$ cat src/rtl/sopc_data_bus_if.sv
// Data-side bus bundle between the CPU data port and the
// slave channels of the SOPC interconnect.
interface sopc_data_bus_if #(
  parameter int NUM_SLAVES = 4,
  parameter int ADDR_W     = 32,
  parameter int DATA_W     = 32
);
  logic                         m_ce;
  logic                         m_we;
  logic [ADDR_W-1:0]            m_addr;
  logic [DATA_W/8-1:0]          m_sel;
  logic [DATA_W-1:0]            m_wdata;
  logic [DATA_W-1:0]            m_rdata;
  logic                         m_stall;
  logic [NUM_SLAVES-1:0]        s_ce;
  logic                         s_we;
  logic [ADDR_W-1:0]            s_addr;
  logic [DATA_W/8-1:0]          s_sel;
  logic [DATA_W-1:0]            s_wdata;
  logic [NUM_SLAVES*DATA_W-1:0] s_rdata;
  logic [NUM_SLAVES-1:0]        s_ack;
  logic                         bus_err;
  logic [ADDR_W-1:0]            err_addr;

  modport master (
    output m_ce, m_we, m_addr, m_sel, m_wdata,
    input  m_rdata, m_stall
  );

  modport slave (
    input  m_ce, m_we, m_addr, m_sel, m_wdata,
    input  s_rdata, s_ack,
    output m_rdata, m_stall,
    output s_ce, s_we, s_addr, s_sel, s_wdata,
    output bus_err, err_addr
  );
endinterface

$ cat src/rtl/sopc_data_bus.sv
// Data-side interconnect: address decode, req/ack handshake,
// CPU stall generation and timeout/unmapped error reporting.
module sopc_data_bus #(
  parameter int NUM_SLAVES = 4,
  parameter int ADDR_W     = 32,
  parameter int DATA_W     = 32,
  parameter int DEC_BITS   = 4,
  parameter int TIMEOUT    = 16
) (
  input  logic            clk,
  input  logic            rst,
  sopc_data_bus_if.slave  bus
);
  localparam int SW = DATA_W / 8;
  localparam int CW = $clog2(TIMEOUT + 1);

  typedef enum logic [1:0] {
    IDLE,
    BUSY,
    DONE
  } state_t;

  state_t r_state;
  state_t w_next;

  logic [DEC_BITS-1:0]   w_idx;
  logic                  w_map;
  logic [NUM_SLAVES-1:0] w_hot;
  logic [DATA_W-1:0]     w_rd;
  logic                  w_ack;
  logic                  w_tmo;

  logic [DEC_BITS-1:0]   r_idx;
  logic [CW-1:0]         r_cnt;
  logic                  r_we;
  logic [ADDR_W-1:0]     r_addr;
  logic [SW-1:0]         r_sel;
  logic [DATA_W-1:0]     r_wdata;
  logic [DATA_W-1:0]     r_rdata;
  logic                  r_err;
  logic [ADDR_W-1:0]     r_eaddr;

  always_comb begin
    w_idx = bus.m_addr[ADDR_W-1 -: DEC_BITS];
    w_map = {1'b0, w_idx} <
            (DEC_BITS+1)'(NUM_SLAVES);
    w_hot = '0;
    w_rd  = '0;
    for (int i = 0; i < NUM_SLAVES; i++) begin
      w_hot[i] = (r_idx == DEC_BITS'(i));
      if (w_hot[i])
        w_rd = w_rd | bus.s_rdata[i*DATA_W +: DATA_W];
    end
    w_ack = |(bus.s_ack & w_hot);
    w_tmo = (r_cnt == CW'(TIMEOUT - 1));
  end

  always_ff @(posedge clk) begin
    if (rst) r_state <= IDLE;
    else     r_state <= w_next;
  end

  always_comb begin
    w_next = r_state;
    unique case (r_state)
      IDLE: begin
        if (bus.m_ce)
          w_next = w_map ? BUSY : DONE;
      end
      BUSY: begin
        if (w_ack || w_tmo)
          w_next = DONE;
      end
      DONE:    w_next = IDLE;
      default: w_next = IDLE;
    endcase
  end

  always_comb begin
    bus.s_ce     = (r_state == BUSY) ? w_hot : '0;
    bus.m_stall  = bus.m_ce && (r_state != DONE);
    bus.s_we     = r_we;
    bus.s_addr   = r_addr;
    bus.s_sel    = r_sel;
    bus.s_wdata  = r_wdata;
    bus.m_rdata  = r_rdata;
    bus.bus_err  = r_err;
    bus.err_addr = r_eaddr;
  end

  always_ff @(posedge clk) begin
    if (rst) begin
      r_idx   <= '0;
      r_cnt   <= '0;
      r_we    <= 1'b0;
      r_addr  <= '0;
      r_sel   <= '0;
      r_wdata <= '0;
      r_rdata <= '0;
      r_err   <= 1'b0;
      r_eaddr <= '0;
    end else begin
      r_err <= 1'b0;
      unique case (r_state)
        IDLE: begin
          if (bus.m_ce && w_map) begin
            r_idx   <= w_idx;
            r_cnt   <= '0;
            r_we    <= bus.m_we;
            r_addr  <= bus.m_addr;
            r_sel   <= bus.m_sel;
            r_wdata <= bus.m_wdata;
          end else if (bus.m_ce) begin
            r_eaddr <= bus.m_addr;
            r_err   <= 1'b1;
            r_rdata <= '0;
          end
        end
        BUSY: begin
          // ack wins over a timeout landing in the same cycle
          if (w_ack) begin
            if (!r_we) r_rdata <= w_rd;
          end else if (w_tmo) begin
            r_eaddr <= r_addr;
            r_err   <= 1'b1;
            r_rdata <= '0;
          end
          if (r_cnt != CW'(TIMEOUT))
            r_cnt <= r_cnt + 1'b1;
        end
        default: ;
      endcase
    end
  end
endmodule

$ cat src/flat_wrapper.sv
// flat-port wrapper written by rule: the top's interface ports become plain ports
module sopc_data_bus_flat 
#(
  parameter int NUM_SLAVES = 4,
  parameter int ADDR_W     = 32,
  parameter int DATA_W     = 32,
  parameter int DEC_BITS   = 4,
  parameter int TIMEOUT    = 16
)
  (clk, rst, bus_m_ce, bus_m_we, bus_m_addr, bus_m_sel, bus_m_wdata, bus_s_rdata, bus_s_ack, bus_m_rdata, bus_m_stall, bus_s_ce, bus_s_we, bus_s_addr, bus_s_sel, bus_s_wdata, bus_bus_err, bus_err_addr);
  sopc_data_bus_if #(.NUM_SLAVES(NUM_SLAVES), .ADDR_W(ADDR_W), .DATA_W(DATA_W)) bus_i ();
  input  logic clk;
  input  logic rst;
  input wire logic [$bits(bus_i.m_ce)-1:0] bus_m_ce;
  input wire logic [$bits(bus_i.m_we)-1:0] bus_m_we;
  input wire logic [$bits(bus_i.m_addr)-1:0] bus_m_addr;
  input wire logic [$bits(bus_i.m_sel)-1:0] bus_m_sel;
  input wire logic [$bits(bus_i.m_wdata)-1:0] bus_m_wdata;
  input wire logic [$bits(bus_i.s_rdata)-1:0] bus_s_rdata;
  input wire logic [$bits(bus_i.s_ack)-1:0] bus_s_ack;
  output wire logic [$bits(bus_i.m_rdata)-1:0] bus_m_rdata;
  output wire logic [$bits(bus_i.m_stall)-1:0] bus_m_stall;
  output wire logic [$bits(bus_i.s_ce)-1:0] bus_s_ce;
  output wire logic [$bits(bus_i.s_we)-1:0] bus_s_we;
  output wire logic [$bits(bus_i.s_addr)-1:0] bus_s_addr;
  output wire logic [$bits(bus_i.s_sel)-1:0] bus_s_sel;
  output wire logic [$bits(bus_i.s_wdata)-1:0] bus_s_wdata;
  output wire logic [$bits(bus_i.bus_err)-1:0] bus_bus_err;
  output wire logic [$bits(bus_i.err_addr)-1:0] bus_err_addr;
  assign bus_i.m_ce = bus_m_ce;
  assign bus_i.m_we = bus_m_we;
  assign bus_i.m_addr = bus_m_addr;
  assign bus_i.m_sel = bus_m_sel;
  assign bus_i.m_wdata = bus_m_wdata;
  assign bus_i.s_rdata = bus_s_rdata;
  assign bus_i.s_ack = bus_s_ack;
  assign bus_m_rdata = bus_i.m_rdata;
  assign bus_m_stall = bus_i.m_stall;
  assign bus_s_ce = bus_i.s_ce;
  assign bus_s_we = bus_i.s_we;
  assign bus_s_addr = bus_i.s_addr;
  assign bus_s_sel = bus_i.s_sel;
  assign bus_s_wdata = bus_i.s_wdata;
  assign bus_bus_err = bus_i.bus_err;
  assign bus_err_addr = bus_i.err_addr;
  sopc_data_bus #(.NUM_SLAVES(NUM_SLAVES), .ADDR_W(ADDR_W), .DATA_W(DATA_W), .DEC_BITS(DEC_BITS), .TIMEOUT(TIMEOUT)) u_core (.clk(clk), .rst(rst), .bus(bus_i));
endmodule
$ cat config.mk
export PLATFORM = ihp-sg13g2
export DESIGN_NAME = sopc_data_bus_flat
export DESIGN_NICKNAME = d
export VERILOG_FILES = /design/src/rtl/sopc_data_bus_if.sv /design/src/rtl/sopc_data_bus.sv /design/src/flat_wrapper.sv
export SDC_FILE = /design/constraint.sdc
export NUM_CORES = 1
export LEC_CHECK = 0
export ABC_AREA = 1
export BUFFER_PORTS_ARGS = -buffer_cell sg13g2_buf_1
export CORE_MARGIN = 18
export CORE_UTILIZATION = 45
export CTS_BUF_LIST = sg13g2_buf_8
export DETAILED_ROUTE_END_ITERATION = 16
export GPL_TIMING_DRIVEN = 0
export PLACE_DENSITY = 0.82
export SLEW_MARGIN = 20
export SYNTH_ARGS = -nofsm -noshare
export SYNTH_HDL_FRONTEND = slang
export SYNTH_SLANG_ARGS = --single-unit
$ cat constraint.sdc
create_clock -name clk -period 1.71 [get_ports clk]
set_clock_uncertainty 0.2 [all_clocks]
set_input_delay 0.2565 -clock clk [delete_from_list [all_inputs] [get_ports clk]]
set_output_delay 0.2565 -clock clk [all_outputs]
set_load 0.01 [all_outputs]
$ cat ihp-sg13g2_excerpts/config.mk
# Excerpt of ihp-sg13g2/config.mk
# The design's config.mk overrides what is set with ?=.
export DONT_USE_CELLS += \
sg13g2_lgcp_1 \
sg13g2_sighold \
sg13g2_slgcp_1 \
sg13g2_dfrbp_2
export IO_PLACER_V ?= Metal2
export IO_PLACER_H ?= Metal3
export MIN_ROUTING_LAYER    ?= Metal2
export MAX_ROUTING_LAYER    ?= Metal5
$ cat ihp-sg13g2_excerpts/tech.lef
# Excerpt of ihp-sg13g2/lef/sg13g2_tech.lef
LAYER Metal2
  TYPE ROUTING ;
  DIRECTION VERTICAL ;
  PITCH 0.48 ;
  WIDTH 0.20 ;
END Metal2
LAYER Metal3
  TYPE ROUTING ;
  DIRECTION HORIZONTAL ;
  PITCH 0.42 ;
  WIDTH 0.20 ;
END Metal3
LAYER Metal4
  TYPE ROUTING ;
  DIRECTION VERTICAL ;
  PITCH 0.48 ;
  WIDTH 0.20 ;
END Metal4
LAYER Metal5
  TYPE ROUTING ;
  DIRECTION HORIZONTAL ;
  PITCH 0.42 ;
  WIDTH 0.20 ;
END Metal5
# Excerpt of ihp-sg13g2/lef/sg13g2_stdcell.lef
SITE CoreSite
  CLASS CORE ;
  SIZE 0.48 BY 3.78 ;
END CoreSite
$ cat ihp-sg13g2_excerpts/setRC.tcl
# Excerpt of ihp-sg13g2/setRC.tcl
# Resistance in kohm and capacitance in pF, per um of wire. Final timing uses extracted values instead.
set_layer_rc -layer Metal2 -resistance 2.53519E-03 -capacitance 1.69121E-04
set_layer_rc -layer Metal3 -resistance 1.54329E-03 -capacitance 1.82832E-04
set_layer_rc -layer Metal4 -resistance 6.31424E-04 -capacitance 1.66454E-04
set_layer_rc -layer Metal5 -resistance 6.84051E-04 -capacitance 8.57431E-05
set_wire_rc -signal -resistance 2.07259E-03 -capacitance 1.73072E-04
set_wire_rc -clock -resistance 2.48603E-03 -capacitance 1.44812E-04
$ cat ihp-sg13g2_excerpts/cells.lib
/* Parts of the Liberty data used for synthesis and timing (excerpt, values as in the source). It
   holds, for a selection of cell families, the type with the most instances after synthesis of run
   1. It also covers part of the worst setup path after synthesis of run 1. Some of that path's arcs
   have their delay table, with only the index points near the path's slews and loads. Further
   tables are examples, with their first few index points only. Everything else is left out. */
/* ihp-sg13g2/lib/sg13g2_stdcell_typ_1p20V_25C.lib */
library (sg13g2_stdcell_typ_1p20V_25C) {
  delay_model : table_lookup;
  capacitive_load_unit (1,pf);
  leakage_power_unit : "1pW";
  time_unit : "1ns";
  voltage_unit : "1V";
  nom_temperature : 25;
  nom_voltage : 1.2;
  operating_conditions (sg13g2_stdcell_typ_1p20V_25C) {
    process : 1;
    temperature : 25;
    voltage : 1.2;
  }
  power_lut_template (POWER_7x7ds1) {
    variable_1 : input_transition_time;
    variable_2 : total_output_net_capacitance;
  }
  lu_table_template (TIMING_DELAY_7x7ds1) {
    variable_1 : input_net_transition;
    variable_2 : total_output_net_capacitance;
  }
  power_lut_template (passive_POWER_7x1ds1) {
    variable_1 : input_transition_time;
  }
  cell (sg13g2_a21oi_1) {
    area : 9.072;
    cell_leakage_power : 114.477;
    pin (Y) {
      direction : "output";
      function : "!((A1*A2)+B1)";
      max_capacitance : 0.3;
      internal_power () {
        related_pin : "B1";
        rise_power (POWER_7x7ds1) {
          index_1 ("0.0186, 0.0966");
          index_2 ("0.001, 0.0234");
          values ( \
            "0.00220478, 0.00264468", \
            "0.00214634, 0.00240001" \
          );
        }
      }
    }
    pin (A1) {
      direction : "input";
      capacitance : 0.00301392;
      rise_capacitance : 0.00298592;
      fall_capacitance : 0.00304192;
    }
    pin (A2) {
      direction : "input";
      capacitance : 0.00304949;
      rise_capacitance : 0.00309582;
      fall_capacitance : 0.00300316;
    }
    pin (B1) {
      direction : "input";
      capacitance : 0.00287829;
      rise_capacitance : 0.0029488;
      fall_capacitance : 0.00280779;
    }
  }
  cell (sg13g2_buf_4) {
    area : 14.5152;
    pin (X) {
      direction : "output";
      function : "A";
      max_capacitance : 1.2;
      timing () {
        related_pin : "A";
        timing_sense : positive_unate;
        timing_type : combinational;
        cell_rise (TIMING_DELAY_7x7ds1) {
          index_1 ("0.0186, 0.0966, 0.174");
          index_2 ("0.001, 0.0936");
          values ( \
            "0.0708627, 0.146472", \
            "0.112562, 0.189354", \
            "0.142069, 0.221334" \
          );
        }
      }
    }
    pin (A) {
      direction : "input";
      capacitance : 0.00370215;
      rise_capacitance : 0.0038592;
      fall_capacitance : 0.00354511;
    }
  }
  cell (sg13g2_dfrbpq_1) {
    area : 48.9888;
    cell_leakage_power : 510.516;
    pin (Q) {
      direction : "output";
      function : "IQ";
      max_capacitance : 0.3;
      timing () {
        related_pin : "CLK";
        timing_sense : non_unate;
        timing_type : rising_edge;
        cell_rise (TIMING_DELAY_7x7ds1) {
          index_1 ("0.0186, 0.0966, 0.174");
          index_2 ("0.0234, 0.039");
          values ( \
            "0.221556, 0.264872", \
            "0.259702, 0.303134", \
            "0.28525, 0.328671" \
          );
        }
      }
    }
    pin (CLK) {
      direction : "input";
      capacitance : 0.00276968;
      rise_capacitance : 0.00296935;
      fall_capacitance : 0.00253673;
      internal_power () {
        rise_power (passive_POWER_7x1ds1) {
          index_1 ("0.0186, 0.0966");
          values ( \
            "0.0110468, 0.0106605" \
          );
        }
      }
    }
    pin (D) {
      direction : "input";
      capacitance : 0.00141962;
      rise_capacitance : 0.00140953;
      fall_capacitance : 0.00142972;
    }
    pin (RESET_B) {
      direction : "input";
      capacitance : 0.00508666;
      rise_capacitance : 0.00509659;
      fall_capacitance : 0.00507838;
    }
    ff (IQ,IQN) {
      clear : "RESET_B'";
      clocked_on : "CLK";
      next_state : "D";
    }
  }
  cell (sg13g2_inv_1) {
    area : 5.4432;
    pin (Y) {
      direction : "output";
      function : "!(A)";
      max_capacitance : 0.3;
      timing () {
        related_pin : "A";
        timing_sense : negative_unate;
        timing_type : combinational;
        cell_fall (TIMING_DELAY_7x7ds1) {
          index_1 ("0.0966, 0.174, 0.3294");
          index_2 ("0.001, 0.0234");
          values ( \
            "0.0396842, 0.11785", \
            "0.0504068, 0.151895", \
            "0.0639681, 0.20284" \
          );
        }
      }
    }
    pin (A) {
      direction : "input";
      capacitance : 0.00286745;
      rise_capacitance : 0.0029192;
      fall_capacitance : 0.00281571;
    }
  }
  cell (sg13g2_nand2_2) {
    area : 10.8864;
    pin (Y) {
      direction : "output";
      function : "!(A*B)";
      max_capacitance : 0.6;
      timing () {
        related_pin : "A";
        timing_sense : negative_unate;
        timing_type : combinational;
        cell_rise (TIMING_DELAY_7x7ds1) {
          index_1 ("0.0186, 0.0966");
          index_2 ("0.001, 0.0468");
          values ( \
            "0.0204448, 0.0866931", \
            "0.0389719, 0.129352" \
          );
        }
      }
    }
    pin (A) {
      direction : "input";
      capacitance : 0.00559162;
      rise_capacitance : 0.00568422;
      fall_capacitance : 0.00549903;
    }
    pin (B) {
      direction : "input";
      capacitance : 0.00571313;
      rise_capacitance : 0.00595231;
      fall_capacitance : 0.00547395;
    }
  }
  cell (sg13g2_nand3_1) {
    area : 9.072;
    pin (Y) {
      direction : "output";
      function : "!(A*B*C)";
      max_capacitance : 0.3;
      timing () {
        related_pin : "C";
        timing_sense : negative_unate;
        timing_type : combinational;
        cell_rise (TIMING_DELAY_7x7ds1) {
          index_1 ("0.0186, 0.0966, 0.174");
          index_2 ("0.001, 0.0234");
          values ( \
            "0.0313866, 0.0958941", \
            "0.0617536, 0.139592", \
            "0.0792797, 0.175198" \
          );
        }
      }
    }
    pin (A) {
      direction : "input";
      capacitance : 0.00287977;
      rise_capacitance : 0.00291574;
      fall_capacitance : 0.0028438;
    }
    pin (B) {
      direction : "input";
      capacitance : 0.00300949;
      rise_capacitance : 0.00311491;
      fall_capacitance : 0.00290407;
    }
    pin (C) {
      direction : "input";
      capacitance : 0.00297917;
      rise_capacitance : 0.00310025;
      fall_capacitance : 0.00285809;
    }
  }
  cell (sg13g2_nor2_1) {
    area : 7.2576;
    cell_leakage_power : 82.9235;
    pin (Y) {
      direction : "output";
      function : "!(A+B)";
      max_capacitance : 0.3;
    }
    pin (A) {
      direction : "input";
      capacitance : 0.00304068;
      rise_capacitance : 0.00301218;
      fall_capacitance : 0.00306918;
    }
    pin (B) {
      direction : "input";
      capacitance : 0.00291906;
      rise_capacitance : 0.00299277;
      fall_capacitance : 0.00284534;
    }
  }
  cell (sg13g2_nor3_1) {
    area : 9.072;
    pin (Y) {
      direction : "output";
      function : "!(A+B+C)";
      max_capacitance : 0.3;
      timing () {
        related_pin : "C";
        timing_sense : negative_unate;
        timing_type : combinational;
        cell_rise (TIMING_DELAY_7x7ds1) {
          index_1 ("0.0186, 0.0966, 0.174");
          index_2 ("0.001, 0.0234, 0.039");
          values ( \
            "0.05497, 0.255903, 0.392517", \
            "0.079928, 0.28532, 0.42247", \
            "0.0963977, 0.315647, 0.452484" \
          );
        }
      }
    }
    pin (A) {
      direction : "input";
      capacitance : 0.00301098;
      rise_capacitance : 0.00297013;
      fall_capacitance : 0.00305182;
    }
    pin (B) {
      direction : "input";
      capacitance : 0.00302226;
      rise_capacitance : 0.00301265;
      fall_capacitance : 0.00303188;
    }
    pin (C) {
      direction : "input";
      capacitance : 0.00289876;
      rise_capacitance : 0.00297618;
      fall_capacitance : 0.00282134;
    }
  }
  cell (sg13g2_o21ai_1) {
    area : 9.072;
    cell_leakage_power : 126.64;
    pin (Y) {
      direction : "output";
      function : "!((A1+A2)*B1)";
      max_capacitance : 0.3;
    }
    pin (A1) {
      direction : "input";
      capacitance : 0.00337155;
      rise_capacitance : 0.00346418;
      fall_capacitance : 0.00327892;
    }
    pin (A2) {
      direction : "input";
      capacitance : 0.0033406;
      rise_capacitance : 0.00352754;
      fall_capacitance : 0.00315366;
    }
    pin (B1) {
      direction : "input";
      capacitance : 0.00320963;
      rise_capacitance : 0.00329962;
      fall_capacitance : 0.00311964;
    }
  }
}
Yosys cells after proc, flatten, opt, wreduce, memory -nomap -nowiden
Cells that the tools add are included.
{"block": "totals", "regBits": 145, "input_bits": 204, "out_inout_bits": 139, "wordCells": 72}
{"block": "op_classes", "addsub": 1, "n_lt_le_gt_ge": 1, "eq_ne": 16, "mux": 28, "n_bitwise": 4, "reduce_logical": 12}
{"cell": "two-way mux 32 bit", "n": 13}
{"cell": "case mux 32 bit (2 select lines)", "n": 2}
{"cell": "OR 32 bit", "n": 3}
{"cell": "two-way mux 5 bit", "n": 2}
{"cell": "inequality test 2 bit (second input constant)", "n": 5}
{"cell": "case mux 5 bit (2 select lines)", "n": 1}
{"cell": "AND reduction 5 bit", "n": 2}
{"cell": "equality test 4 x 2 -> 1 bit (second input constant)", "n": 2}
{"cell": "two-way mux 2 bit", "n": 3}
{"cell": "inequality test 2 x 1 -> 1 bit (second input constant)", "n": 3}
{"cell": "adder 5 x 1 -> 5 bit (second input constant)", "n": 1}
{"cell": "equality test 5 x 4 -> 1 bit (second input constant)", "n": 1}
{"cell": "inequality test 5 bit (second input constant)", "n": 1}
{"cell": "bitwise AND 4 bit", "n": 1}
{"cell": "equality test 4 x 1 -> 1 bit (second input constant)", "n": 1}
{"cell": "zero test 4 bit", "n": 1}
{"cell": "< comparator 4 x 3 -> 1 bit (second input constant)", "n": 1}
{"cell": "two-way mux 1 bit", "n": 4}
{"cell": "two-way mux 4 bit", "n": 1}
{"cell": "case mux 2 bit (2 select lines)", "n": 1}
{"cell": "AND reduction 2 bit", "n": 2}
{"cell": "OR reduction 4 bit", "n": 1}
{"cell": "inequality test 3 x 1 -> 1 bit (second input constant)", "n": 1}
{"cell": "inequality test 3 bit (second input constant)", "n": 1}
{"cell": "7 further kinds", "n": 8}

Depth between registers and ports, before layout
Gate-level depths: netlist of run 1.
{"block": "logic_depth", "depth_word": 11, "depth_mapped": 15, "ltp_nobuf": 11}

Worst setup path after synthesis of run 1
OpenSTA, ideal clock, no wires.
{"block": "synth_path", "path_kind": "reg2reg", "start": "reg u_core.bus.s_addr[29] (netlist name)", "end": "reg u_core.r_rdata[11] (netlist: u_core.bus.m_rdata[11])", "setup_time_ns": 0.130, "t_arrival_ns": 1.177, "required_time_ns": 1.380, "setup_slack_ns": 0.203, "path_stages_with_launch": 15, "period_less_slack_ns": 1.507, "cell_sequence": "dfrbpq_1 inv_1 nand3_1 buf_4 nor2b_2 nor2_1 nand2_1 nand2_2 nor2_2 buf_8 nor2_2 buf_8 buf_8 nor2_1 nor3_1"}
{"item": "to (signal assigned)", "line": "sopc_data_bus.sv:122", "rtl": "if (!r_we) r_rdata <= w_rd;"}
{"item": "to (decl)", "line": "sopc_data_bus.sv:39", "rtl": "logic [DATA_W-1:0] r_rdata;"}

Worst setup path in the final report of run 1
{"block": "layout_path", "start": "reg u_core.r_idx[3]", "end": "reg u_core.r_rdata[29] (netlist: u_core.bus.m_rdata[29])"}
{"block": "layout_between", "elab_chain_len": 11, "elab_cells_between_ends": 19, "cone_classes": "5 x eq/ne; 7 x mux; 4 x bitwise; 3 x reduce/logical"}
{"item": "from (decl)", "line": "sopc_data_bus.sv:33", "rtl": "logic [DEC_BITS-1:0] r_idx;"}
{"item": "from (signal assigned)", "line": "sopc_data_bus.sv:107", "rtl": "r_idx <= w_idx;"}
{"item": "zero test 4 bit", "line": "sopc_data_bus.sv:50", "rtl": "w_hot[i] = (r_idx == DEC_BITS'(i));"}
{"item": "two-way mux 32 bit", "line": "sopc_data_bus.sv:51", "rtl": "if (w_hot[i])"}
{"item": "OR 32 bit", "line": "sopc_data_bus.sv:52", "rtl": "w_rd = w_rd | bus.s_rdata[i*DATA_W +: DATA_W];"}
{"item": "two-way mux 32 bit", "line": "sopc_data_bus.sv:51"}
{"item": "OR 32 bit", "line": "sopc_data_bus.sv:52"}
{"item": "two-way mux 32 bit", "line": "sopc_data_bus.sv:51"}
{"item": "OR 32 bit", "line": "sopc_data_bus.sv:52"}
{"item": "two-way mux 32 bit", "line": "sopc_data_bus.sv:51"}
{"item": "two-way mux 32 bit", "line": "sopc_data_bus.sv:122"}
{"item": "two-way mux 32 bit", "line": "sopc_data_bus.sv:121", "rtl": "if (w_ack) begin"}
{"item": "case mux 32 bit (2 select lines)", "line": "sopc_data_bus.sv:104", "rtl": "unique case (r_state)"}
Several ways; a longest one is shown, not always the timed one. The select of a mux whose other input is x is not followed.
A chain may end at the register's enable or synchronous reset.

The excerpt's cells in the synthesized netlist of run 1
{"lib_cell": "a21oi_1", "n": 189, "area_um2": 1714.6}
{"lib_cell": "dfrbpq_1", "n": 141, "area_um2": 6907.4}
{"lib_cell": "o21ai_1", "n": 101, "area_um2": 916.3}
{"lib_cell": "nor2_1", "n": 91, "area_um2": 660.4}
{"lib_cell": "inv_1", "n": 84, "area_um2": 457.2}
{"lib_cell": "nor3_1", "n": 42, "area_um2": 381.0}
{"lib_cell": "nand3_1", "n": 5, "area_um2": 45.4}
{"lib_cell": "buf_4", "n": 3, "area_um2": 43.5}
{"lib_cell": "nand2_2", "n": 2, "area_um2": 21.8}
{"lib_cell": "other types (14)", "n": 227, "area_um2": 2027.4}
{"lib_cell": "total", "n": 885, "area_um2": 13175.0}

Slew, load and delay along the worst setup path after synthesis of run 1
OpenSTA, ideal clock, no wires.
{"block": "synth_path_start", "path_kind": "reg2reg", "launch_clk_at_ns": 0.0000}
{"lib_cell": "dfrbpq_1", "pins": "CLK->Q", "edges": "rise->rise", "input_slew_ns": 0.0000, "load_pF": 0.0254, "arc_delay_ns": 0.2180, "t_out_ns": 0.2180}
{"lib_cell": "inv_1", "pins": "A->Y", "edges": "rise->fall", "input_slew_ns": 0.1111, "load_pF": 0.0205, "arc_delay_ns": 0.1136, "t_out_ns": 0.3316}
{"lib_cell": "nand3_1", "pins": "C->Y", "edges": "fall->rise", "input_slew_ns": 0.0842, "load_pF": 0.0039, "arc_delay_ns": 0.0666, "t_out_ns": 0.3983}
{"lib_cell": "buf_4", "pins": "A->X", "edges": "rise->rise", "input_slew_ns": 0.0481, "load_pF": 0.0289, "arc_delay_ns": 0.1096, "t_out_ns": 0.5078}
{"lib_cell": "nor2b_2", "pins": "A->Y", "edges": "rise->fall", "input_slew_ns": 0.0466, "load_pF": 0.0031, "arc_delay_ns": 0.0299, "t_out_ns": 0.5377}
{"lib_cell": "nor2_1", "pins": "A->Y", "edges": "fall->rise", "input_slew_ns": 0.0224, "load_pF": 0.0031, "arc_delay_ns": 0.0554, "t_out_ns": 0.5931}
{"lib_cell": "nand2_1", "pins": "B->Y", "edges": "rise->fall", "input_slew_ns": 0.0451, "load_pF": 0.0055, "arc_delay_ns": 0.0630, "t_out_ns": 0.6561}
{"lib_cell": "nand2_2", "pins": "A->Y", "edges": "fall->rise", "input_slew_ns": 0.0456, "load_pF": 0.0185, "arc_delay_ns": 0.0554, "t_out_ns": 0.7115}
{"lib_cell": "nor2_2", "pins": "B->Y", "edges": "rise->fall", "input_slew_ns": 0.0572, "load_pF": 0.0084, "arc_delay_ns": 0.0417, "t_out_ns": 0.7532}
{"lib_cell": "buf_8", "pins": "A->X", "edges": "fall->fall", "input_slew_ns": 0.0298, "load_pF": 0.0298, "arc_delay_ns": 0.0786, "t_out_ns": 0.8318}
{"lib_cell": "nor2_2", "pins": "A->Y", "edges": "fall->rise", "input_slew_ns": 0.0270, "load_pF": 0.0126, "arc_delay_ns": 0.0768, "t_out_ns": 0.9086}
{"lib_cell": "buf_8", "pins": "A->X", "edges": "rise->rise", "input_slew_ns": 0.0721, "load_pF": 0.0481, "arc_delay_ns": 0.1004, "t_out_ns": 1.0090}
{"lib_cell": "buf_8", "pins": "A->X", "edges": "rise->rise", "input_slew_ns": 0.0393, "load_pF": 0.0299, "arc_delay_ns": 0.0772, "t_out_ns": 1.0863}
{"lib_cell": "nor2_1", "pins": "B->Y", "edges": "rise->fall", "input_slew_ns": 0.0292, "load_pF": 0.0028, "arc_delay_ns": 0.0293, "t_out_ns": 1.1156}
{"lib_cell": "nor3_1", "pins": "C->Y", "edges": "fall->rise", "input_slew_ns": 0.0286, "load_pF": 0.0014, "arc_delay_ns": 0.0619, "t_out_ns": 1.1775}
{"block": "synth_capture", "t_arrival_ns": 1.1775, "required_time_ns": 1.3804, "setup_slack_ns": 0.2029}

==> results of run 1 <==
-- cell usage after synthesis --
cell type,instances,area [um2]
buf_2,14,127.0
nor2b_1,52,471.7
a21oi_1,189,1715
nand3b_1,1,12.70
nand2_2,2,21.77
nor3_1,42,381.0
a22oi_1,30,325.5
nand4_1,4,43.55
nand2_1,46,333.8
nor2_1,91,660.4
nand3_1,5,45.36
buf_8,5,117.9
nor2b_2,1,12.70
buf_1,48,348.4
inv_2,4,29.03
buf_4,3,43.55
inv_1,84,457.2
nand2b_1,16,145.2
nor2_2,4,43.55
and2_1,1,9.072
tiehi,1,7.258
o21ai_1,101,916.3
dfrbpq_1,141,6907
-- routing by layer --
layer   up-vias  GRT usage (%)
Metal5        -              0
Metal4        6          1.113
Metal3      546          20.59
Metal2     4240          35.74
Metal1     4378              -
-- timing repair --
| action | in CTS | in global routing |
|---|---|---|
| hold buffers | 70 | 0 |
| pin swaps | 17 | 19 |
| hold endpoints to repair | 97 | 0 |
| setup buffers | 45 | 8 |
| resized for setup | 152 | 62 |
| gates cloned | 0 | 0 |
| setup endpoints to repair | 101 | 100 |
-- area by class of cell --
type,instances,area share (%)
clock inverters,13,0.3388
repair buffers,521,23.78
clock buffers,49,5.534
flip-flops and latches,141,33.12
tie cells,141,4.900
multi-input cells,585,25.95
inverters,88,2.406
plain buffers,68,3.970
-- cell families after synthesis --
kind of cell           count (synthesis)  share of synthesized area, %
AOI/OAI and AO/OA                    320                         22.44
buffers and inverters                158                         8.525
DFF                                  141                         52.43
other                                  1                       0.05509
and+or+nand+nor                      265                         16.55
-- worst paths after layout --
check | startpoint | endpoint
setup / recovery | u_core.r_idx[3] | u_core.bus.m_rdata[29]
hold / removal | rst | u_core.bus.m_rdata[9]
setup reg to reg | u_core.r_idx[3] | u_core.bus.m_rdata[29]
hold reg to reg | u_core.bus.s_wdata[25] | u_core.bus.s_wdata[25]
-- sequential cells by signal, indices dropped and copies added (netlist names) --
| signal | count |
|---|---|
| u_core.bus.err_addr | 32 |
| u_core.bus.m_rdata | 32 |
| u_core.bus.s_wdata | 32 |
| u_core.bus.s_addr | 31 |
| u_core.r_cnt | 5 |
| u_core.bus.s_sel | 4 |
| u_core.r_state | 2 |
| u_core.bus.bus_err | 1 |
| u_core.bus.s_we | 1 |
| u_core.r_idx | 1 |
-- through the flow --
step / TNS [ns] / area, um2
global route: -3.815 / 20890
finish: -0.3778 / 20890
global placement: -0.5106 / 16670
floorplan: 0 / 14190
detailed placement: -39.00 / 17170
CTS: -0.6902 / 20620
-- tightest hold or removal path, delay by kind of cell --
| family | cells | cell delay (ns) |
|---|---|---|
| buffers and inverters | 2 | 0.21 |
| and+or+nand+nor | 1 | 0.07 |
-- power breakdown --
part | internal, uW | total (uW) | switching, uW
Sequential | 4740 | 4830 | 83.6
Combinational | 598 | 1280 | 676
Clock | 2120 | 3240 | 1120
Total | 7460 | 9340 | 1880
==> run_results.csv, run 1 <==
group,metric,value,unit
placement,dp_hpwl,33770,um
routing,wl_metal2,22720,um
routing,top_layer_used,"Metal5",
die,die_area,42900,um2
grt,grt_max_degree,17,
timing,fin_crit_sh,102.6,%
timing,timing.fmax,569.9,MHz
routing,detail_route.wl_per_cell,28.92,um
routing,firstDrtPassIters,5,
logic_synthesis,post_synth_num_cell_types,23,
grt,antenna_found_initial,0,
layout,layout_common_cells,"buf_1 (437), a21oi_1 (186), tiehi (141)",
setup_path,crit_start_category,"flop",
setup_path,sort_of_element_at_the_end_of_the_critical_path,"flop",
power_and_ir_drop,peak_supply_drop,4.485,mV
layout,fillers,1245,
cts,path_clk_slew,0.03,ns
layout,fin_cells,1606,
placement,placed_cells_incl_taps,1435,
die,fp.dieW,207.1,um
routing,vias,9170,
setup_path,timing_worst_setup_path_type,"reg -> reg",
layout,area.growth.synth_to_final,58.51,%
routing,routed_wirelength,46450,um
timing,worstMarginPinSlew,0.2513,ns
layout,post-route-util,72.06,%
placement,globalplace.congestion,0.5802,
setup_path,required_time_of_the_critical_path,1.69,ns
die,chip_height,207.1,um
min_path,min-delay-path-class,"in -> reg",
timing,hold_viol,0,
layout,commonest_non_fill_non_tap_cell_in_the_layout,"buf_1",
power_and_ir_drop,totalPowerFinal,9340,uW
routing,via_per_inst,5.710,
grt,grt_pass1_vias,8878,
layout,drive_gt1_share,13.51,%
logic_synthesis,synth_warnings,1,
timing,fin_worst_hold_slack,0.07568,ns
die,core_area,28990,um2
setup_path,critical_path.slowest_cell,"dfrbpq_2",
setup_path,reg2reg_slack,-0.04,ns
run_status,violations,"fanout limit, setup timing",
timing,setup_repair_after_global_routing_missed_its_margin,"yes",
logic_synthesis,synthCells,885,
logic_synthesis,ys_seq_area_share,52.43,%
job,cap_viol_max_count,0,
layout,seq_area,6918,um2
setup_path,worst-r2r-cell-count,13,
logic_synthesis,synthesis.area,13180,um2
logic_synthesis,syn_area_per_cell,14.89,um2
cts,cts_max_path_buffers,3,
power_and_ir_drop,power.static_leakage,0.6872,uW
setup_path,crit_buf_inv,6,
timing,finalWorstPathRequiredPeriod,1.755,ns
routing,drc_errors,0,
timing,timing.max_slew.rel_slack,89.98,%
run_status,run_status,"finished with violations",
placement,dp_worst_setup_slack,-0.7074,ns
setup_path,cp_cell_sequence,"nor2_2 > buf_8 > nand3_1 > buf_8 > inv_2 > buf_4 > buf_1 > buf_4 > a22oi_1 > a21oi_1 > nand2b_1 > nand2_1 > nor2_2",
cts,clock_latency,0.30,ns
routing,ant_nets,0,
cts,cts_tree,"built",
routing,route.metal3.wl,19790,um
die,nWellTaps,0,
routing,drt-initial-drc-count,730,
cts,h-tree-depth,5,
setup_path,arrival,1.74,ns
cts,cts_root_buffer,"buf_8",
timing,drv_slew,0,
setup_path,cp_max_fo,8,
routing,detailroute.wirelength.metal4,3925,um
layout,antenna_cells,0,
grt,grt_usage,13.92,%
timing,number_of_max_fanout_violations_in_the_final_report,1,
timing,timing.final.ws_setup,-0.04465,ns
grt,grt_pass1_wl,66860,um
setup_path,cp_slowest_stage_delay,0.18,ns
die,initial_core_util,45.46,%
grt,globalRouteOverflowTotal,0,
setup_path,timing.critical_path.max_delay_family,"buffers and inverters",
die,pin_count,343,
die,floorplan.rows,45,
layout,multi_input_area,5420,um2
logic_synthesis,ys_ff_latch,141,
timing,setup_violations,24,
setup_path,worst-path-stages,13,
layout,final_nets,1799,
power_and_ir_drop,cellPowerDensity,447.2,nW/um2
min_path,whs_path_depth,3,
cts,cts.sinks,141,
cts,cts_inserted_buffers,49,
placement,port_buffers,341,
Note: power is estimated with default switching activity, not from simulation.
==> inputs of run 2 (changes only) <==
==> constraint.sdc (replaced) <==
create_clock -name clk -period 2.1 [get_ports clk]
set_clock_uncertainty 0.2 [all_clocks]
set_input_delay 0.315 -clock clk [delete_from_list [all_inputs] [get_ports clk]]
set_output_delay 0.315 -clock clk [all_outputs]
set_load 0.01 [all_outputs]
==> run 2 against run 1 <==
The flow finishes with violations (fanout limit). Highest routed layer unchanged. Largest power group unchanged. Setup slack gained 0.17 ns. Final area fell by 11%. First-iteration DRC count is 33% lower. Global-route usage shrank 1.6 points. Die area stayed put. Worst hold slack got worse by 0.055 ns. Non-clock buffer count shrank 94. Sequential power decreased by 19%.
==> run_results.csv, run 2 (synthesis results as in run 1) <==
group,metric,value,unit
layout,finish.instance_area,18670,um2
cts,h-tree-depth,5,
die,die_area,42900,um2
grt,grt_max_degree,17,
grt,antenna_found_initial,0,
setup_path,timing.critical_path.max_delay_family,"simple AND/OR/NAND/NOR gates",
grt,globalRouteOverflowTotal,0,
timing,timing.fmax,505.5,MHz
power_and_ir_drop,share_seq_of_total_power,53.4,%
setup_path,sort_of_element_at_the_end_of_the_critical_path,"flop",
timing,fin_worst_hold_slack,0.02030,ns
min_path,min-delay-path-class,"in -> reg",
job,cap_viol_max_count,0,
cts,cts.sinks,141,
power_and_ir_drop,clkPwrFrac,35.7,%
routing,drc_errors,0,
setup_path,worst-path-stages,16,
layout,drive_gt1_share,6.481,%
power_and_ir_drop,switchingPower,1430,uW
die,pin_count,343,
layout,area.growth.synth_to_final,41.70,%
timing,fin_crit_sh,94.21,%
routing,via_per_inst,5.474,
routing,routed_wirelength,40830,um
routing,firstDrtPassIters,5,
timing,number_of_max_fanout_violations_in_the_final_report,1,
setup_path,crit_end,"u_core.bus.m_rdata[22]",
power_and_ir_drop,cellPowerDensity,392.8,nW/um2
routing,drt-initial-drc-count,487,
run_status,violations,"fanout limit",
setup_path,arrival,1.94,ns
timing,finalWorstPathRequiredPeriod,1.978,ns
power_and_ir_drop,switching_share_of_power,19.50,%
grt,grt_pass1_vias,8177,
timing,timing.max_slew.rel_slack,89.67,%
setup_path,cp_max_fo,8,
setup_path,cp_slowest_stage_delay,0.20,ns
setup_path,setup.worst_path.start,"u_core.r_idx[3]",
routing,ant_nets,0,
timing,hold_viol,0,
layout,antenna_cells,0,
die,initial_core_util,45.46,%
layout,fillers,1492,
setup_path,crit_buf_inv,7,
placement,globalplace.congestion,0.5802,
power_and_ir_drop,power.static_leakage,0.7549,uW
die,floorplan.rows,45,
cts,cts_inserted_buffers,49,
routing,detail_route.wl_per_cell,27.01,um
setup_path,timing.rr.start,"u_core.r_idx[3]",
grt,grt_pass1_wl,59240,um
die,core_area,28990,um2
layout,multi_input_area,5146,um2
grt,grt_usage,12.33,%
cts,cts_max_path_buffers,3,
die,chip_height,207.1,um
setup_path,reg2reg_to,"u_core.bus.m_rdata[22]",
cts,clock_latency,0.30,ns
setup_path,timing_worst_setup_path_type,"reg -> reg",
setup_path,crit_start_category,"flop",
setup_path,required_time_of_the_critical_path,2.06,ns
setup_path,cp_cell_sequence,"nor2_2 > buf_8 > nand4_1 > nand2_1 > nor2_1 > nand2_1 > nand3_1 > buf_4 > buf_4 > nor2_2 > buf_8 > buf_4 > buf_8 > buf_4 > nor2_1 > nor3_1",
placement,postPlaceCellArea,17170,um2
timing,worstMarginPinSlew,0.2591,ns
setup_path,reg2reg_slack,0.12,ns
placement,dp_hpwl,33770,um
timing,drv_slew,0,
power_and_ir_drop,peak_supply_drop,3.730,mV
run_status,run_status,"finished with violations",
setup_path,cpMostUsedCell,"buf_4",
die,nWellTaps,0,
cts,cts_tree,"built",
power_and_ir_drop,cellInternalPower,5904,uW
layout,layout_common_cells,"buf_1 (451), a21oi_1 (189), dfrbpq_1 (141), tiehi (141), o21ai_1 (101)",
layout,seq_area,6907,um2
setup_path,worst-r2r-cell-count,16,
cts,path_clk_slew,0.02,ns
die,fp.dieW,207.1,um
cts,cts_root_buffer,"buf_8",
layout,final_nets,1705,
power_and_ir_drop,part_of_the_power_in_combinational_logic,10.8,%
routing,vias,8276,
timing,setup_violations,0,
placement,port_buffers,341,
layout,commonest_non_fill_non_tap_cell_in_the_layout,"buf_1",
setup_path,critical_path.slowest_cell,"dfrbpq_1",
run 2: cell types whose count changed in the layout (fill, tap and decap cells not counted), sizes merged:
cell,previous run,this run
buf,568,535
dlygate4sd3,70,9
run 2: final cells by class:
class,count,area share (%)
Clock buffer,49,6.190
Timing Repair Buffer,425,17.36
Tie cell,141,5.481
Inverter,88,2.614
Multi-Input combinational cell,585,27.56
Sequential cell,141,37.00
Clock inverter,13,0.3790
Buffer,70,3.421
run 2: power by group through the flow:
stage | Sequential (uW) | Clock [uW] | Combinational, uW
2_1_floorplan | 3970 | 0 | 370
3_3_place_gp | 3940 | 0 | 705
3_5_place_dp | 3950 | 0 | 758
4_1_cts | 3920 | 2630 | 774
5_1_grt | 3930 | 2760 | 875
6_report | 3920 | 2620 | 793
run 2: worst min path at each step:
| stage | to | cells after the start | from |
|---|---|---|---|
| 6_report | u_core.bus.s_sel[3] | 3 | bus_m_sel[3] |
| 5_1_grt | u_core.bus.s_wdata[22] | 3 | bus_m_wdata[22] |
| 4_1_cts | u_core.bus.s_wdata[4] | 3 | bus_m_wdata[4] |
| 3_5_place_dp | u_core.bus.s_wdata[16] | 2 | u_core.bus.s_wdata[16] |
| 3_3_place_gp | u_core.bus.s_wdata[3] | 2 | u_core.bus.s_wdata[3] |
| 2_1_floorplan | u_core.r_cnt[3] | 2 | u_core.r_cnt[3] |
run 2: metrics by stage:
stage,instances,setup TNS [ns],util (%),worst slack (ns),power [uW]
2_1_floorplan,1025,0,-,0.5929,4341
3_3_place_gp,1366,0,57.50,0.2972,4644
3_5_place_dp,1435,-8.137,59.23,-0.3174,4704
4_1_cts,1505,0,63.92,0.01223,7324
5_1_grt,1512,-0.1692,64.41,-0.02859,7568
6_report,1512,0,64.41,0.1216,7334
run 2: worst min-delay path: stages:
cell and delay [ns]:
buf_1 0.05, o21ai_1 0.09, a21oi_1 0.03
run 2: routing by layer:
| metal | GRT usage, % | wire (um) | vias to the layer above |
|---|---|---|---|
| Metal5 | 0.008245 | 6 | - |
| Metal4 | 0.3433 | 2012 | 2 |
| Metal3 | 19.64 | 18800 | 307 |
| Metal2 | 30.50 | 20010 | 3785 |
| Metal1 | - | - | 4182 |
run 2: timing repair:
action	CTS	global route
gates cloned	0	0
hold endpoints to repair	5	3
resized for setup	10	15
endpoints found under the setup margin	33	46
setup buffers	2	4
pin swaps	1	3
hold buffers	6	3
==> inputs of run 3 (changes only) <==
--- a/config.mk
+++ b/config.mk
@@ -9,10 +9,9 @@
 export BUFFER_PORTS_ARGS = -buffer_cell sg13g2_buf_1
 export CORE_MARGIN = 18
 export CORE_UTILIZATION = 45
-export CTS_BUF_LIST = sg13g2_buf_8
 export DETAILED_ROUTE_END_ITERATION = 16
 export GPL_TIMING_DRIVEN = 0
-export PLACE_DENSITY = 0.82
+export PLACE_DENSITY = 0.85
 export SLEW_MARGIN = 20
 export SYNTH_ARGS = -nofsm -noshare
 export SYNTH_HDL_FRONTEND = slang
==> constraint.sdc (replaced) <==
create_clock -name clk -period 1.7 [get_ports clk]
set_clock_uncertainty 0.2 [all_clocks]
set_input_delay 0.255 -clock clk [delete_from_list [all_inputs] [get_ports clk]]
set_output_delay 0.255 -clock clk [all_outputs]
set_load 0.01 [all_outputs]
==> run 3 against run 2 <==
The flow finishes with violations (fanout limit, setup timing). Largest power group unchanged. Power grew 39%. Global-route usage rose by 1.7 points. Non-clock buffer count rose by 100. Critical path depth increased by 1.
==> run_results.csv, run 3 (synthesis results as in run 1) <==
group,metric,value,unit
setup_path,cpMostUsedCell,"nor2_2",
run_status,run_status,"finished with violations",
cts,cts_inserted_buffers,49,
die,nWellTaps,0,
layout,antenna_cells,0,
placement,globalplace.congestion,0.5826,
setup_path,worst-r2r-cell-count,17,
routing,vias,9318,
routing,ant_nets,0,
power_and_ir_drop,totalPowerFinal,10220,uW
timing,drv_slew,0,
timing,worstMarginPinSlew,0.2353,ns
setup_path,sort_of_element_at_the_end_of_the_critical_path,"flop",
die,initial_core_util,45.46,%
setup_path,required_time_of_the_critical_path,1.74,ns
power_and_ir_drop,share_seq_of_total_power,47.5,%
power_and_ir_drop,peak_supply_drop,9.321,mV
timing,fin_worst_hold_slack,0.05839,ns
grt,globalRouteOverflowTotal,0,
setup_path,cp_cell_sequence,"nor2_2 > buf_8 > nand4_1 > buf_1 > inv_1 > nor2_1 > nand2_2 > nand2_2 > nor2_2 > buf_8 > nor2_2 > buf_1 > buf_8 > buf_16 > nand2b_1 > nand2_2 > nor2_2",
routing,via_per_inst,5.780,
cts,cts_root_buffer,"buf_8",
cts,path_clk_slew,0.02,ns
setup_path,crit_end,"u_core.bus.m_rdata[26]",
layout,fin_cells,1612,
die,fp.dieW,207.1,um
setup_path,arrival,1.80,ns
layout,final_nets,1805,
placement,dp_hpwl,33320,um
setup_path,cp_slowest_stage_delay,0.18,ns
grt,grt_usage,14.00,%
cts,cts_tree,"built",
timing,hold_viol,0,
die,floorplan.rows,45,
layout,fillers,1153,
power_and_ir_drop,part_of_the_power_in_combinational_logic,12.7,%
routing,drc_errors,0,
run_status,violations,"fanout limit, setup timing",
die,die_area,42900,um2
cts,clock_latency,0.37,ns
setup_path,cp_max_fo,8,
cts,h-tree-depth,5,
grt,antenna_found_initial,0,
power_and_ir_drop,switching_share_of_power,19.78,%
layout,layout_common_cells,"buf_1 (445), a21oi_1 (185), tiehi (141)",
placement,dp_worst_setup_slack,-0.7261,ns
layout,drive_gt1_share,13.09,%
timing,finalWorstPathRequiredPeriod,1.762,ns
setup_path,setup.worst_path.start,"u_core.r_idx[3]",
setup_path,reg2reg_slack,-0.06,ns
die,chip_height,207.1,um
grt,grt_max_degree,17,
power_and_ir_drop,power.static_leakage,0.6801,uW
placement,placed_cells_incl_taps,1435,
timing,timing.max_slew.rel_slack,90.62,%
timing,number_of_max_fanout_violations_in_the_final_report,1,
power_and_ir_drop,cellInternalPower,8197,uW
setup_path,timing_worst_setup_path_type,"reg -> reg",
layout,post-route-util,73.62,%
power_and_ir_drop,clkPwrFrac,39.8,%
cts,cts_max_path_buffers,3,
min_path,min-delay-path-class,"in -> reg",
timing,timing.fmax,567.5,MHz
setup_path,reg2reg_to,"u_core.bus.m_rdata[26]",
power_and_ir_drop,cellPowerDensity,478.9,nW/um2
timing,setup_repair_after_global_routing_missed_its_margin,"yes",
cts,cts.sinks,141,
routing,firstDrtPassIters,5,
placement,port_buffers,341,
setup_path,crit_start_category,"flop",
routing,drt-initial-drc-count,674,
timing,setup_violations,28,
grt,grt_pass1_wl,66870,um
min_path,whs_path_depth,6,
die,pin_count,343,
layout,area.growth.synth_to_final,61.95,%
timing,timing.final.ws_setup,-0.06216,ns
setup_path,timing.rr.start,"u_core.r_idx[3]",
die,core_area,28990,um2
timing,fin_crit_sh,103.7,%
power_and_ir_drop,switchingPower,2022,uW
routing,detail_route.wl_per_cell,29.52,um
job,cap_viol_max_count,0,
setup_path,critical_path.slowest_cell,"dfrbpq_2",
layout,commonest_non_fill_non_tap_cell_in_the_layout,"buf_1",
routing,routed_wirelength,47590,um
grt,grt_pass1_vias,8926,
## run 3: changes by cell type in the layout (fill, tap and decap cells not counted), moves of 11 or more
cell / change
nor3_2: +17
buf_2: +11
nor3_1: -17
dlygate4sd3_1: +61
buf_16: +27
nor2_1: -30
nor2_2: +30
## run 3: layout make-up
class / instances / area (um2) / area share, %
multi-input cells: 585 / 5421 / 25.41
flip-flops and latches: 141 / 6922 / 32.44
clock buffers: 49 / 1504 / 7.049
inverters: 88 / 497.1 / 2.330
repair buffers: 528 / 5144 / 24.11
plain buffers: 67 / 756.6 / 3.546
clock inverters: 13 / 70.76 / 0.3316
tie cells: 141 / 1023 / 4.796
## run 3: what timing repair did
item / in CTS / in global routing
hold endpoints to repair: 100 / 0
resized for setup: 124 / 88
pin swaps: 16 / 26
setup endpoints to repair: 108 / 101
setup buffers: 41 / 12
hold buffers: 70 / 0
## run 3: per-layer routing
metal | routed length [um] | part of all wire (%) | vias up | track usage [%]
Metal4 | 4630 | 9.7 | 11 | 1.488
Metal3 | 20110 | 42 | 601 | 20.94
Metal2 | 22780 | 48 | 4310 | 35.28
Metal1 | - | - | 4396 | -
Metal5 | 68 | 0.14 | - | 0
## run 3: worst min-delay path by stage
stage	endpoint	slack (ns)	startpoint
after global placement	u_core.bus.s_wdata[3]	0.07	u_core.bus.s_wdata[3]
final	u_core.bus.m_rdata[13]	0.06	bus_s_rdata[45]
after CTS	u_core.bus.m_rdata[5]	0.03	rst
after detailed placement	u_core.bus.s_wdata[1]	0.08	u_core.bus.s_wdata[1]
after floorplan	u_core.r_cnt[3]	0.08	u_core.r_cnt[3]
after global routing	u_core.bus.m_rdata[16]	0.05	bus_s_rdata[16]
## run 3: metrics by stage
stage / setup TNS (ns) / area [um2]
finish: -0.5162 / 21340
global route: -3.753 / 21340
CTS: -0.8479 / 20810
detailed placement: -42.02 / 17170
global placement: -2.052 / 16670
floorplan: 0 / 14190
## run 3: worst max-delay path, delay by kind of cell, from the launching register on
| kind | cells | cell delay [ns] |
|---|---|---|
| flip-flops | 1 | 0.18 |
| AND/OR/NAND/NOR | 10 | 0.68 |
| buffers and inverters | 7 | 0.58 |
## run 3: power groups by stage
| stage | Sequential [uW] | Combinational (uW) | Clock [uW] |
|---|---|---|---|
| after floorplan | 4910 | 457 | 0 |
| final | 4850 | 1300 | 4070 |
| after detailed placement | 4870 | 931 | 0 |
| after CTS | 4840 | 1170 | 4040 |
| after global routing | 4870 | 1400 | 4240 |
| after global placement | 4860 | 868 | 0 |
